## config.mk

```make
export PLATFORM = ihp-sg13g2
export DESIGN_NAME = bus_uart_tx
export DESIGN_NICKNAME = d
export VERILOG_FILES = /design/src/rtl/bus_uart_pkg.sv /design/src/rtl/sync_fifo.sv /design/src/rtl/bus_uart_tx.sv
export SDC_FILE = /design/constraint.sdc
export NUM_CORES = 1
export LEC_CHECK = 0
export ABC_AREA = 1
export ABC_CLOCK_PERIOD_IN_PS = 2100
export BUFFER_PORTS_ARGS = -buffer_cell sg13g2_buf_2
export CAP_MARGIN = 20
export CORE_ASPECT_RATIO = 1.25
export CORE_MARGIN = 17
export CORE_UTILIZATION = 63
export CTS_CLUSTER_DIAMETER = 80
export DETAILED_ROUTE_END_ITERATION = 16
export GPL_TIMING_DRIVEN = 0
export PLACE_DENSITY = 0.86
export SYNTH_ARGS = -nofsm -noshare
export SYNTH_HDL_FRONTEND = slang
export SYNTH_SLANG_ARGS = --single-unit
```

## constraint.sdc

```tcl
create_clock -name CLOCK_50 -period 2.1 [get_ports CLOCK_50]
set_input_delay 0.105 -clock CLOCK_50 [delete_from_list [all_inputs] [get_ports CLOCK_50]]
set_output_delay 0.105 -clock CLOCK_50 [all_outputs]
set_load 0.01 [all_outputs]
```

## src/rtl/bus_uart_pkg.sv

```systemverilog
// Shared types and constants for the memory-mapped UART transmitter.
package bus_uart_pkg;

  typedef enum logic [1:0] {
    IDLE  = 2'd0,
    START = 2'd1,
    DATA  = 2'd2,
    STOP  = 2'd3
  } tx_state_t;

  localparam logic [15:0] REG_TXDATA = 16'd0;
  localparam logic [15:0] REG_STATUS = 16'd1;

  localparam int unsigned STAT_BUSY    = 0;
  localparam int unsigned STAT_FULL    = 1;
  localparam int unsigned STAT_EMPTY   = 2;
  localparam int unsigned STAT_OVERRUN = 7;

endpackage

```

## src/rtl/sync_fifo.sv

```systemverilog
// Single-clock first-word-fall-through FIFO with occupancy count.
module sync_fifo #(
  parameter int unsigned WIDTH = 8,
  parameter int unsigned DEPTH = 8
) (
  input  logic                     clk,
  input  logic                     rst_n,
  input  logic                     push,
  input  logic                     pop,
  input  logic [WIDTH-1:0]         din,
  output logic [WIDTH-1:0]         dout,
  output logic                     full,
  output logic                     empty,
  output logic [$clog2(DEPTH):0]   count
);

  localparam int unsigned AW = $clog2(DEPTH);
  localparam int unsigned CW = AW + 1;

  logic [WIDTH-1:0] mem [DEPTH];
  logic [AW-1:0]    wr_ptr;
  logic [AW-1:0]    rd_ptr;
  logic [CW-1:0]    cnt_q;
  logic             do_push;
  logic             do_pop;

  // A push into a full FIFO is only legal when a pop frees the slot in the same cycle.
  assign do_pop  = pop & ~empty;
  assign do_push = push & (~full | do_pop);

  assign full  = (cnt_q == CW'(DEPTH));
  assign empty = (cnt_q == '0);
  assign count = cnt_q;
  assign dout  = mem[rd_ptr];

  always_ff @(posedge clk) begin
    if (do_push) mem[wr_ptr] <= din;
  end

  always_ff @(posedge clk or negedge rst_n) begin
    if (!rst_n) begin
      wr_ptr <= '0;
      rd_ptr <= '0;
      cnt_q  <= '0;
    end else begin
      if (do_push) wr_ptr <= wr_ptr + AW'(1);
      if (do_pop)  rd_ptr <= rd_ptr + AW'(1);
      case ({do_push, do_pop})
        2'b10:   cnt_q <= cnt_q + CW'(1);
        2'b01:   cnt_q <= cnt_q - CW'(1);
        default: cnt_q <= cnt_q;
      endcase
    end
  end

endmodule

```

## src/rtl/bus_uart_tx.sv

```systemverilog
// 6502-bus mapped 8N1 UART transmitter: TXDATA pushes into a FIFO, STATUS reads back state.
module bus_uart_tx
  import bus_uart_pkg::*;
#(
  parameter logic [15:0] BASE_ADDR    = 16'hD000,
  parameter int unsigned CLKS_PER_BIT = 434,
  parameter int unsigned FIFO_DEPTH   = 8
) (
  input  logic        CLOCK_50,
  input  logic        res_n,
  input  logic        phi,
  input  logic [15:0] ab,
  input  logic [7:0]  dbo,
  input  logic        rw,
  output logic        sel,
  output logic [7:0]  dbi,
  output logic        tx,
  output logic        busy
);

  localparam int unsigned BAUD_W = (CLKS_PER_BIT > 1) ? $clog2(CLKS_PER_BIT) : 1;
  localparam int unsigned CNT_W  = $clog2(FIFO_DEPTH) + 1;
  localparam logic [BAUD_W-1:0] BAUD_LAST = BAUD_W'(CLKS_PER_BIT - 1);
  localparam logic [15:0] ADDR_TXDATA = BASE_ADDR + REG_TXDATA;
  localparam logic [15:0] ADDR_STATUS = BASE_ADDR + REG_STATUS;

  logic              phi_q;
  logic              bus_strobe;
  logic              hit_data;
  logic              hit_status;
  logic              push_req;
  logic              push;
  logic              pop;
  logic              status_rd;
  logic              overrun;
  logic [7:0]        status_byte;

  logic [7:0]        fifo_dout;
  logic              fifo_full;
  logic              fifo_empty;
  logic [CNT_W-1:0]  fifo_count;

  tx_state_t         state_q, state_d;
  logic [BAUD_W-1:0] baud_q, baud_d;
  logic [2:0]        bit_q, bit_d;
  logic [7:0]        shift_q, shift_d;
  logic              tx_q, tx_d;

  // phi falling edge as seen in the CLOCK_50 domain; all bus side effects key off it.
  always_ff @(posedge CLOCK_50 or negedge res_n) begin
    if (!res_n) phi_q <= 1'b0;
    else        phi_q <= phi;
  end

  assign bus_strobe = phi_q & ~phi;
  assign hit_data   = (ab == ADDR_TXDATA);
  assign hit_status = (ab == ADDR_STATUS);
  assign sel        = hit_data | hit_status;
  assign push_req   = bus_strobe & hit_data & ~rw;
  assign status_rd  = bus_strobe & hit_status & rw;
  assign pop        = (state_q == IDLE) & ~fifo_empty;
  assign push       = push_req & (~fifo_full | pop);
  assign busy       = (state_q != IDLE) | (fifo_count != '0);

  always_comb begin
    status_byte               = 8'h00;
    status_byte[STAT_BUSY]    = busy;
    status_byte[STAT_FULL]    = fifo_full;
    status_byte[STAT_EMPTY]   = fifo_empty;
    status_byte[STAT_OVERRUN] = overrun;
  end

  assign dbi = (rw & hit_status) ? status_byte : 8'h00;

  // Sticky drop flag; a STATUS read clears it after presenting the old value.
  always_ff @(posedge CLOCK_50 or negedge res_n) begin
    if (!res_n)                                  overrun <= 1'b0;
    else if (status_rd)                          overrun <= 1'b0;
    else if (push_req & fifo_full & ~pop)        overrun <= 1'b1;
  end

  sync_fifo #(
    .WIDTH (8),
    .DEPTH (FIFO_DEPTH)
  ) u_fifo (
    .clk   (CLOCK_50),
    .rst_n (res_n),
    .push  (push),
    .pop   (pop),
    .din   (dbo),
    .dout  (fifo_dout),
    .full  (fifo_full),
    .empty (fifo_empty),
    .count (fifo_count)
  );

  // Serializer state and datapath registers.
  always_ff @(posedge CLOCK_50 or negedge res_n) begin
    if (!res_n) begin
      state_q <= IDLE;
      baud_q  <= '0;
      bit_q   <= '0;
      shift_q <= '0;
      tx_q    <= 1'b1;
    end else begin
      state_q <= state_d;
      baud_q  <= baud_d;
      bit_q   <= bit_d;
      shift_q <= shift_d;
      tx_q    <= tx_d;
    end
  end

  always_comb begin
    state_d = state_q;
    baud_d  = baud_q;
    bit_d   = bit_q;
    shift_d = shift_q;
    case (state_q)
      IDLE: begin
        if (!fifo_empty) begin
          shift_d = fifo_dout;
          baud_d  = '0;
          state_d = START;
        end
      end
      START: begin
        if (baud_q == BAUD_LAST) begin
          baud_d  = '0;
          bit_d   = '0;
          state_d = DATA;
        end else begin
          baud_d = baud_q + BAUD_W'(1);
        end
      end
      DATA: begin
        if (baud_q == BAUD_LAST) begin
          baud_d  = '0;
          shift_d = {1'b0, shift_q[7:1]};
          if (bit_q == 3'd7) state_d = STOP;
          else               bit_d   = bit_q + 3'd1;
        end else begin
          baud_d = baud_q + BAUD_W'(1);
        end
      end
      STOP: begin
        if (baud_q == BAUD_LAST) begin
          baud_d  = '0;
          state_d = IDLE;
        end else begin
          baud_d = baud_q + BAUD_W'(1);
        end
      end
      default: state_d = IDLE;
    endcase
  end

  // Line level is computed from the next state so the registered pin tracks the FSM with no lag.
  always_comb begin
    tx_d = 1'b1;
    case (state_d)
      START:   tx_d = 1'b0;
      DATA:    tx_d = shift_d[0];
      default: tx_d = 1'b1;
    endcase
  end

  assign tx = tx_q;

endmodule

```

Yosys cells after proc, flatten, opt, wreduce, memory -nomap -nowiden --
Memories as Yosys holds them, arrays and structs flattened. Index checks and enable logic that the tools add are counted. Widths: inputs -> output; s select.
Word-level totals: memories 1, bits of input ports 28, memory bits (writable) 64, flip-flop bits (word level) 35
Operators by class: $add $sub $neg 6, muxes and demuxes 23, reductions and logical operators 11, equality and inequality tests 16, bitwise logic cells 21
Memories:
- u_fifo.mem | depth 8, bits a word 8, read ports 1, clocked after memory_dff 0, wr ports 1, line sync_fifo.sv:20 | logic [WIDTH-1:0] mem [DEPTH];
Operators by type and width (count):
- $eq 16x16->1 const B | 2
- $mux 8 | 3
- $mux 9 | 2
- $pmux 9 s2 | 1
- $pmux 8 s2 | 1
- $and 1x1->1 | 12
- $mux 2 | 5
- $reduce_bool 2->1 | 5
- $add 3x1->3 const B | 3
- $add 9x1->9 const B | 1
- $eq 9x9->1 const B | 1
- $mux 3 | 3
- $eq 2x2->1 const B | 4
- $ne 2x2->1 const B | 4
- $pmux 2 s4 | 1
- $pmux 4 s2 | 1
- $eq 2x1->1 const B | 3
- $pmux 3 s2 | 1
- $not 1->1 | 5
- $add 4x1->4 const B | 1
- $eq 4x4->1 const B | 1
- $logic_not 4->1 | 1
- $mux 1 | 4
- $or 1x1->1 | 4
- 8 further kinds | 8

Longest topological paths before layout --
Gate-level depths: netlist of run 1.
depth after elaboration 8, depth in mapped cells 13, mapped depth without buffers 13

Modules after synthesis --
Synthesis of run 1 repeated with hierarchy kept, for this count alone.
Second synthesis, totals: cells, all modules 555, area total of the unflattened synthesis 8960.8 um^2
By module, submodules not included:
- sync_fifo | sequential area each 3625.2 um^2, cells each 370, area an instance 6346.4 um^2, times used 1
- bus_uart_tx | sequential area each 1224.7 um^2, cells each 185, area an instance 2614.3 um^2, times used 1

Least setup slack after synthesis of run 1 --
Ideal clock, no wire load.
path type register to register, from register phi_q, to memory u_fifo.mem[1][6], buffers on the path 1, data arrival time 1.052 ns, stages on the path, launching flop included 10, setup slack 0.921 ns, period minus slack after synthesis 1.179 ns, cells stage by stage dfrbpq_1 -> nand2b_2 -> nor2b_2 -> nand3_1 -> nor2_2 -> inv_4 -> nor4_2 -> buf_8 -> nand2_2 -> o21ai_1
Between the ends: word-level cells in the longest chain between the ends 7
Ends and longest elaborated chain:
- start: declaration | line bus_uart_tx.sv:27 | logic phi_q;
- start signal: assignment | line bus_uart_tx.sv:52 | else phi_q <= phi;
- $and 1x1->1 | line bus_uart_tx.sv:55 | assign bus_strobe = phi_q & ~phi;
- $and 1x1->1 (2 in a row) | line bus_uart_tx.sv:59 | assign push_req = bus_strobe & hit_data & ~rw;
- $and 1x1->1 | line bus_uart_tx.sv:62 | assign push = push_req & (~fifo_full | pop);
- $and 1x1->1 | line sync_fifo.sv:29 | assign do_push = push & (~full | do_pop);
- $mux 1 | line sync_fifo.sv:37 | if (do_push) mem[wr_ptr] <= din;
- $mux 1 (not written as such) | line sync_fifo.sv:37
- end: declaration | line sync_fifo.sv:20
Every way passes these cells.

Worst setup path in the final report of run 1 --
from input port phi, to memory u_fifo.mem[1][6]
Between the ends: word-level cells in the longest chain between the ends 8
Ends and longest elaborated chain:
- start: declaration | line bus_uart_tx.sv:11 | input logic phi,
- $not 1->1 | line bus_uart_tx.sv:55
- $and 1x1->1 | line bus_uart_tx.sv:55
- $and 1x1->1 (2 in a row) | line bus_uart_tx.sv:59
- $and 1x1->1 | line bus_uart_tx.sv:62
- $and 1x1->1 | line sync_fifo.sv:29
- $mux 1 | line sync_fifo.sv:37
- $mux 1 (not written as such) | line sync_fifo.sv:37
Every way passes these cells.

==> results of run 1 <==
-- kinds of logic after synthesis --
| kind of cell | count (synthesis) | synth area share |
|---|---|---|
| compound gates | 128 | 0.132 |
| xor+xnor | 8 | 0.0130 |
| buf+inv | 97 | 0.0764 |
| flops | 99 | 0.542 |
| mux | 9 | 0.0182 |
| other cells | 2 | 0.00162 |
| simple gates | 232 | 0.217 |
-- power by group --
| part | internal [µW] | switching [µW] |
|---|---|---|
| clock network | 594 | 469 |
| registers | 2480 | 0.259 |
| logic | 29.6 | 51.1 |
| total | 3110 | 520 |
-- flip-flops by register name, summed over array words and instances (netlist names) --
signal,flops
u_fifo.count,4
overrun,1
baud_q,9
bit_q,3
state_q,2
phi_q,1
u_fifo.mem,64
u_fifo.rd_ptr,3
shift_q,8
tx,1
u_fifo.wr_ptr,3
-- critical path: stages --
cell,delay (ns)
dlygate4sd3_1,0.36
buf_2,0.08
nand2b_2,0.11
nor2b_2,0.06
nand3_1,0.17
nor2_2,0.18
inv_4,0.06
nor4_2,0.39
buf_8,0.19
buf_1,0.20
nand2_2,0.07
o21ai_1,0.05
-- metrics by stage --
stage	instance area (µm²)	cells	total power, µW	utilization	worst slack [ns]
5_1_grt	10500	737	3730	0.771	0.0896
4_1_cts	10500	737	3640	0.771	0.430
3_3_place_gp	9740	675	2570	0.715	0.658
6_report	10500	737	3630	0.771	0.266
3_5_place_dp	9910	698	2580	0.727	0.430
2_1_floorplan	9430	641	2540	-	0.921
-- cell usage in the layout, fill, tap and decap left out, types with 12 or more instances in the layout --
cell type	synthesis	routed
nor2_2	12	12
o21ai_1	75	75
buf_8	3	19
a21oi_1	43	43
nor2_1	46	46
inv_1	67	80
nand2_1	91	91
buf_2	7	41
tiehi	1	64
dfrbpq_1	99	99
nand3_1	48	48
buf_1	14	37
-- metal layers --
metal,GRT usage,vias to the layer above,wire [µm]
Metal3,0.124,216,5690
Metal4,0.00271,4,1310
Metal1,-,2202,-
Metal5,0,-,24
Metal2,0.285,1890,9250
-- cells in the mapped netlist, types with 2 or more instances --
cell type and count:
nand3_1 48, nand2_1 91, nand2b_1 4, nor2_1 46, a22oi_1 9, o21ai_1 75
nor3_1 5, nand4_1 3, buf_4 5, a21oi_1 43, nor2_2 12, inv_1 67
xnor2_1 8, buf_2 7, nor2b_1 6, nor4_1 2, buf_8 3, dfrbpq_1 99
nor4_2 2, nand2_2 8, buf_1 14, mux2_1 9
-- how the worst max path moves through the flow --
stage                    start  cells past startpoint                to
floorplan                phi_q                      9  u_fifo.mem[1][6]
finish                     phi                     12  u_fifo.mem[1][6]
global placement        ab[11]                     11  u_fifo.mem[1][7]
detailed placement      ab[11]                     12  u_fifo.mem[1][7]
global route        state_q[1]                      9  u_fifo.mem[1][6]
CTS                        phi                     12  u_fifo.mem[1][7]
-- layout make-up --
| class | instances | area (µm²) | area share |
|---|---|---|---|
| plain buffers | 29 | 308 | 0.0293 |
| clock buffers | 17 | 392 | 0.0373 |
| clock inverters | 13 | 70.8 | 0.00673 |
| inverters | 68 | 376 | 0.0357 |
| multi-input cells | 377 | 3410 | 0.324 |
| flip-flops and latches | 99 | 4850 | 0.461 |
| tie cells | 68 | 494 | 0.0469 |
| repair buffers | 66 | 622 | 0.0592 |
-- what timing repair did --
action,CTS,global route
gates resized for setup,0,0
hold buffers,9,0
hold endpoints to repair,25,0
setup buffers,0,0
==> results_dict.tcl, run 1 <==
set metrics [dict create \
    grtUsageTotal 0.0983 \
    die_y_um 167 \
    final_antenna_net_count 0 \
    cts_buffers 17 \
    worstSetupEndpointType "flip-flop" \
    hp-class "in -> reg" \
    fillers 576 \
    reg2reg_depth 9 \
    min_period_ns 1.83 \
    synth_area_um2 8950 \
    row_count 34 \
    startpoint_type "input pin" \
    viasPerCell 5.85 \
    rr_startpoint "state_q[0]" \
    syn_avg_cell_area_um2 15.6 \
    synth_seq_cells 99 \
    critical_path_peak_fanout 8 \
    grt_pass1_vias 4098 \
    setup_violations 0 \
    outcome "finished with violations" \
    cellLeakagePower_uw 0.257 \
    drc 0 \
    hp-start "ab[0]" \
    synth.top_cell.area_share 0.542 \
    cap_violations 0 \
    finClkSkew_ns 0.00444 \
    r2r-end "u_fifo.mem[1][6]" \
    cts_tree "done" \
    firstDrtPassIters 4 \
    synth_area_leaders "dfrbpq_1 (54%), o21ai_1 (7.6%), nand2_1 (7.4%)" \
    antenna_found_initial 0 \
    cts.sinks 99 \
    clock_path_buffers 2 \
    tightest_slew_ns 0.491 \
    place_congestion 0.448 \
    hold_end "overrun" \
    post-route-period-util 0.873 \
    portBuffers 34 \
    layout.nets 754 \
    slew_headroom 0.804 \
    vias 4312 \
    gr-total-overflow 0 \
    h-tree-depth 4 \
    cp.arrival_ns 2.04 \
    dieArea_um2 23500 \
    dp_hpwl_um 12500 \
    wl_um 16300 \
    slew_violations 0 \
    yosysWarnings 1 \
    clk_pin_slew_ns 0.04 \
    r2r_slack_ns 0.29 \
    core_um2 13600 \
    wl_per_cell_um 22.1 \
    layout-drive-gt1-share 0.125 \
    synthDistinctLibCells 31 \
    antenna_cells 0 \
    p_per_area_nw_per_um2 345 \
    grt_max_degree 17 \
    ios 39 \
    holdWs_ns 0.119 \
    nWellTaps 0 \
    drt_iter0_drc 397 \
    tns_ns 0 \
    synth_cells 575 \
    rsz0062_at_grt "false" \
    worst_ep_required_time_ns 2.31 \
    area_growth_pct 17.5 \
    insertion_delay_ns 0.34 \
    root_buffer "buf_4" \
    crit_type "in -> reg" \
    drv_fanout 1 \
    synth_largest_area_cell "dfrbpq_1" \
    max_freq_ghz 0.545 \
    min_path_cells 4 \
    synthFlopType "dfrbpq_1" \
    start_util 0.657 \
    violations "max-fanout violations" \
    vdd_drop_max_mv 3.74 \
    finalHoldViolCount 0 \
    grt_pass1_wl_um 26300 \
    die_w_um 141 \
    ys_seq_area_frac 0.542 \
]
Note: power is estimated with default switching activity, not from simulation.
==> inputs of run 2 (changes only) <==
- CORE_UTILIZATION: 63 -> 25
- PLACE_DENSITY: 0.86 -> not set
==> run 2 against run 1 <==
  * The run still ends with max-fanout violations unresolved
  * Routed wire length down 2.6%
  * Design area is 3.2% higher
  * Count of clock-buffer cells in the layout unchanged
  * Largest cell class unchanged
  * Largest power group unchanged
==> results_dict.tcl, run 2 (synthesis results as in run 1) <==
set metrics [dict create \
    critical_path_peak_fanout 8 \
    cp_top_family "simple AND/OR/NAND/NOR gates" \
    wl_per_cell_um 21.5 \
    row_count 55 \
    min_period_ns 1.78 \
    slew_headroom 0.828 \
    start_util 0.255 \
    path_cells "dlygate4sd3_1 > buf_2 > nand2b_2 > nor2b_2 > nand3_1 > nor2_2 > inv_4 > nor4_2 > buf_8 > buf_1 > nand2_2 > o21ai_1" \
    area_growth_pct 21.2 \
    insertion_delay_ns 0.30 \
    cap_violations 0 \
    pre_cts_slack_ns 0.348 \
    antenna_cells 0 \
    viasPerCell 5.46 \
    dp_hpwl_um 12400 \
    hp-class "in -> reg" \
    drc 0 \
    vdd_drop_max_mv 8.59 \
    cts_buffers 17 \
    rsz0062_at_grt "false" \
    slew_violations 0 \
    clk_pin_slew_ns 0.03 \
    cts_tree "done" \
    drv_fanout 1 \
    worstSetupEndpointType "flip-flop" \
    root_buffer "buf_8" \
    dieArea_um2 49900 \
    grt_max_degree 17 \
    cellLeakagePower_uw 1.56 \
    r2r_slack_ns 0.42 \
    die_y_um 246 \
    setup_violations 0 \
    final_antenna_net_count 0 \
    hp-start "dbo[0]" \
    utilization 0.309 \
    worst_slack_ns 0.316 \
    place_congestion 0.472 \
    core_um2 35100 \
    finClkSkew_ns 0.00524 \
    fillers 2340 \
    startpoint_type "input pin" \
    cts.sinks 99 \
    fin_area_um2 10900 \
    p_per_area_nw_per_um2 397 \
    violations "max-fanout violations" \
    ios 39 \
    cts_setup_buffers 0 \
    max_freq_ghz 0.561 \
    drt_iter0_drc 198 \
    tns_ns 0 \
    firstDrtPassIters 4 \
    antenna_found_initial 0 \
    vias 4020 \
    cp_slowest_cell "dlygate4sd3_1" \
    clock_path_buffers 2 \
    final_common_cell "dfrbpq_1" \
    cts_resized 0 \
    grt_pass1_vias 4152 \
    post-route-period-util 0.849 \
    final_cell_mix "dfrbpq_1 (99), nand2_1 (91), inv_1 (80), o21ai_1 (75), tiehi (64)" \
    place_area_um2 9920 \
    finalHoldViolCount 0 \
    h-tree-depth 4 \
    top_register "u_fifo.mem" \
    outcome "finished with violations" \
    layout.nets 753 \
    nWellTaps 0 \
    totalPowerFinal_uw 4310 \
    gr-total-overflow 0 \
    max_stage_delay_ns 0.36 \
    layout-drive-gt1-share 0.125 \
    wl_um 15900 \
    largestRegisters "u_fifo.mem (64), baud_q (9), shift_q (8)" \
    rr_startpoint "u_fifo.rd_ptr[1]" \
    cp.arrival_ns 1.95 \
    grt_pass1_wl_um 25900 \
    crit_type "in -> reg" \
    largest_reg_flops 64 \
    portBuffers 34 \
    die_w_um 203 \
    critPathBufInv 5 \
    tightest_slew_ns 0.431 \
    worst_ep_required_time_ns 2.26 \
    grtUsageTotal 0.0443 \
    crit_start "phi" \
]
## run 2: cell count changes in the layout (fill, tap and decap cells not counted)
cell | before | now
buf_16 | 0 | 16
buf_1 | 37 | 38
dlygate4sd3_1 | 9 | 7
buf_4 | 6 | 5
buf_8 | 19 | 4
## run 2: final cells by class
type                            count  area (µm²)  area share
Clock inverter                     13        70.8     0.00652
Clock buffer                       17         749      0.0691
Sequential cell                    99        4850       0.447
Timing Repair Buffer               65         597      0.0550
Tie cell                           68         494      0.0455
Multi-Input combinational cell    377        3410       0.314
Buffer                             29         308      0.0284
Inverter                           68         376      0.0346
## run 2: routing by layer
layer,vias up,wire length [µm],GRT usage
Metal1,2205,-,-
Metal5,-,0,0
Metal4,0,330,0.000440
Metal3,59,6970,0.0693
Metal2,1756,8560,0.112
## run 2: worst min-delay path, cell delays in order
cell and delay [ns]:
buf_2 0.08, nand2_1 0.05, o21ai_1 0.04
## run 2: worst paths after layout
kind                                          to  cells past startpoint
worst max-delay path            u_fifo.mem[1][7]                     12
worst min-delay path            u_fifo.mem[1][0]                      3
worst max register to register        shift_q[7]                     10
worst min register to register          bit_q[2]                      2
max in group asynchronous              baud_q[3]                      5
min in group asynchronous             shift_q[6]                      2
## run 2: power breakdown
group / switching (µW) / internal [µW]
logic: 50.4 / 27.9
clock network: 579 / 1160
registers: 0.232 / 2490
## run 2: per-stage QoR
stage / cells / hold WS [ns]
after floorplan: 641 / 0.137
after global placement: 675 / 0.203
after detailed placement: 699 / 0.206
after CTS: 735 / 0.000983
after global routing: 736 / 0.0121
final: 736 / 0.00930
## run 2: timing repair
| action | 4_1_cts | 5_1_grt |
|---|---|---|
| setup endpoints to repair | 0 | 0 |
| endpoints found under the hold margin | 6 | 1 |
| hold buffers | 6 | 1 |
==> inputs of run 3 (changes only) <==
- ABC_CLOCK_PERIOD_IN_PS: 2100 -> 1690
- clock period: 2.1 -> 1.69 ns (I/O delays scaled with it)
==> run 3 against run 2 <==
  * The run still ends with max-fanout violations unresolved
  * Final cell count is 0.82% higher
  * Sequential power is 24% higher
  * Combinational power is 28% higher
  * Via count is 0.60% higher
  * Register-to-register slack worse by 0.28 ns
  * Clock power is 25% higher
  * Count of clock-buffer cells in the layout stayed put
  * Routed wire length is 0.93% higher
==> results_dict.tcl, run 3 (synthesis results as in run 1) <==
set metrics [dict create \
    ios 39 \
    dpl.cell_count 699 \
    p_per_area_nw_per_um2 490 \
    gr-total-overflow 0 \
    cap_violations 0 \
    r2r_slack_ns 0.14 \
    start_util 0.255 \
    path_common_cell "buf_1" \
    r2r-end "shift_q[7]" \
    grt_pass1_vias 4173 \
    cp.arrival_ns 1.73 \
    final_antenna_net_count 0 \
    critical_path_peak_fanout 8 \
    outcome "finished with violations" \
    violations "max-fanout violations" \
    vdd_drop_max_mv 10.6 \
    die_w_um 203 \
    clock_path_buffers 2 \
    rsz0062_at_grt "false" \
    cp_slowest_cell "buf_1" \
    wl_um 16000 \
    layout-drive-gt1-share 0.132 \
    crit_start "u_fifo.rd_ptr[1]" \
    final_cells 742 \
    final_cell_mix "dfrbpq_1 (99), nand2_1 (91), inv_1 (80), o21ai_1 (75), tiehi (64)" \
    hp-class "in -> reg" \
    clk_pin_slew_ns 0.03 \
    fillers 2329 \
    hold_end "overrun" \
    vias 4044 \
    startpoint_type "flip-flop" \
    totalPowerFinal_uw 5360 \
    drc 0 \
    cts_tree "done" \
    viasPerCell 5.45 \
    antenna_cells 0 \
    root_buffer "buf_8" \
    place_congestion 0.472 \
    antenna_found_initial 0 \
    worstSetupEndpointType "flip-flop" \
    top_register "u_fifo.mem" \
    path_cells "buf_1 > buf_1 > inv_1 > nor2_2 > buf_1 > buf_1 > a22oi_1 > nand3_1 > nand3_1 > nand2_1" \
    max_stage_delay_ns 0.20 \
    slew_violations 0 \
    firstDrtPassIters 4 \
    largest_reg_flops 64 \
    die_y_um 246 \
    finClkSkew_ns 0.0110 \
    dp_hpwl_um 12400 \
    cts_buffers 17 \
    grtUsageTotal 0.0446 \
    cellLeakagePower_uw 1.56 \
    reg2reg_depth 10 \
    cts.sinks 99 \
    finalHoldViolCount 0 \
    drt_iter0_drc 174 \
    post-route-period-util 0.917 \
    dieArea_um2 49900 \
    largestRegisters "u_fifo.mem (64), baud_q (9), shift_q (8)" \
    grt_pass1_wl_um 26100 \
    slew_headroom 0.895 \
    rr_startpoint "u_fifo.rd_ptr[1]" \
    row_count 55 \
    worst_ep_required_time_ns 1.87 \
    grt_max_degree 17 \
    portBuffers 34 \
    wl_per_cell_um 21.6 \
    layout.nets 759 \
    area_growth_pct 22.1 \
    tightest_slew_ns 0.263 \
    worst_slack_ns 0.140 \
    nWellTaps 0 \
    max_freq_ghz 0.645 \
    drv_fanout 1 \
    final_common_cell "dfrbpq_1" \
    min_period_ns 1.55 \
    crit_type "reg -> reg" \
    holdWs_ns 0.113 \
    min_path_cells 4 \
    h-tree-depth 4 \
    hp-start "ab[0]" \
    core_um2 35100 \
    setup_violations 0 \
    insertion_delay_ns 0.30 \
    pre_cts_slack_ns -0.0413 \
]
==> run 3: how the worst max path moves through the flow <==
stage	endpoint	slack [ns]	cells past startpoint
2_1_floorplan	u_fifo.mem[1][6]	0.51	9
3_3_place_gp	u_fifo.mem[1][6]	0.17	11
3_5_place_dp	u_fifo.mem[1][7]	-0.04	12
4_1_cts	shift_q[7]	0.02	10
5_1_grt	shift_q[7]	0.02	10
6_report	shift_q[7]	0.14	10
==> run 3: power breakdown <==
part / total (µW) / internal [µW] / switching [µW]
combinational: 100 / 37.1 / 63.0
sequential: 3090 / 3090 / 0.288
clock: 2170 / 1440 / 724
==> run 3: critical path, delay by kind of cell (launching register included) <==
kind	cells	cell delay, ns
buf+inv	5	0.71
simple gates	4	0.41
flops	1	0.17
compound gates	1	0.14
==> run 3: metrics by stage <==
step | utilization | instance area (µm²) | setup TNS, ns
finish | 0.311 | 10900 | 0
global route | 0.311 | 10900 | 0
CTS | 0.310 | 10900 | 0
detailed placement | 0.282 | 9920 | -0.0784
global placement | 0.277 | 9740 | 0
floorplan | - | 9430 | 0
==> run 3: cell type report <==
class                      instances  area (µm²)  share of cell area
buffer                            29         308              0.0282
clock buffer                      17         749              0.0685
clock inverter                    13        70.8             0.00647
inverter                          68         376              0.0344
multi-input combinational        377        3420               0.313
sequential                        99        4850               0.444
tie                               68         494              0.0451
timing repair buffer              71         662              0.0606
==> run 3: repair_timing <==
action,4_1_cts,5_1_grt
hold buffers,9,0
hold endpoints to repair,15,0
pin swaps,1,2
endpoints found under the setup margin,2,12
gates resized for setup,0,4
setup buffers,2,2
==> run 3: per-layer routing <==
metal   part of all wire  track usage  routed length, µm  vias to the layer above
Metal2              0.55        0.113               8830                     1785
Metal1                 -            -                  -                     2215
Metal4             0.011     0.000440                178                        0
Metal3              0.44       0.0695               7000                       44
Metal5                 0            0                  0                        -
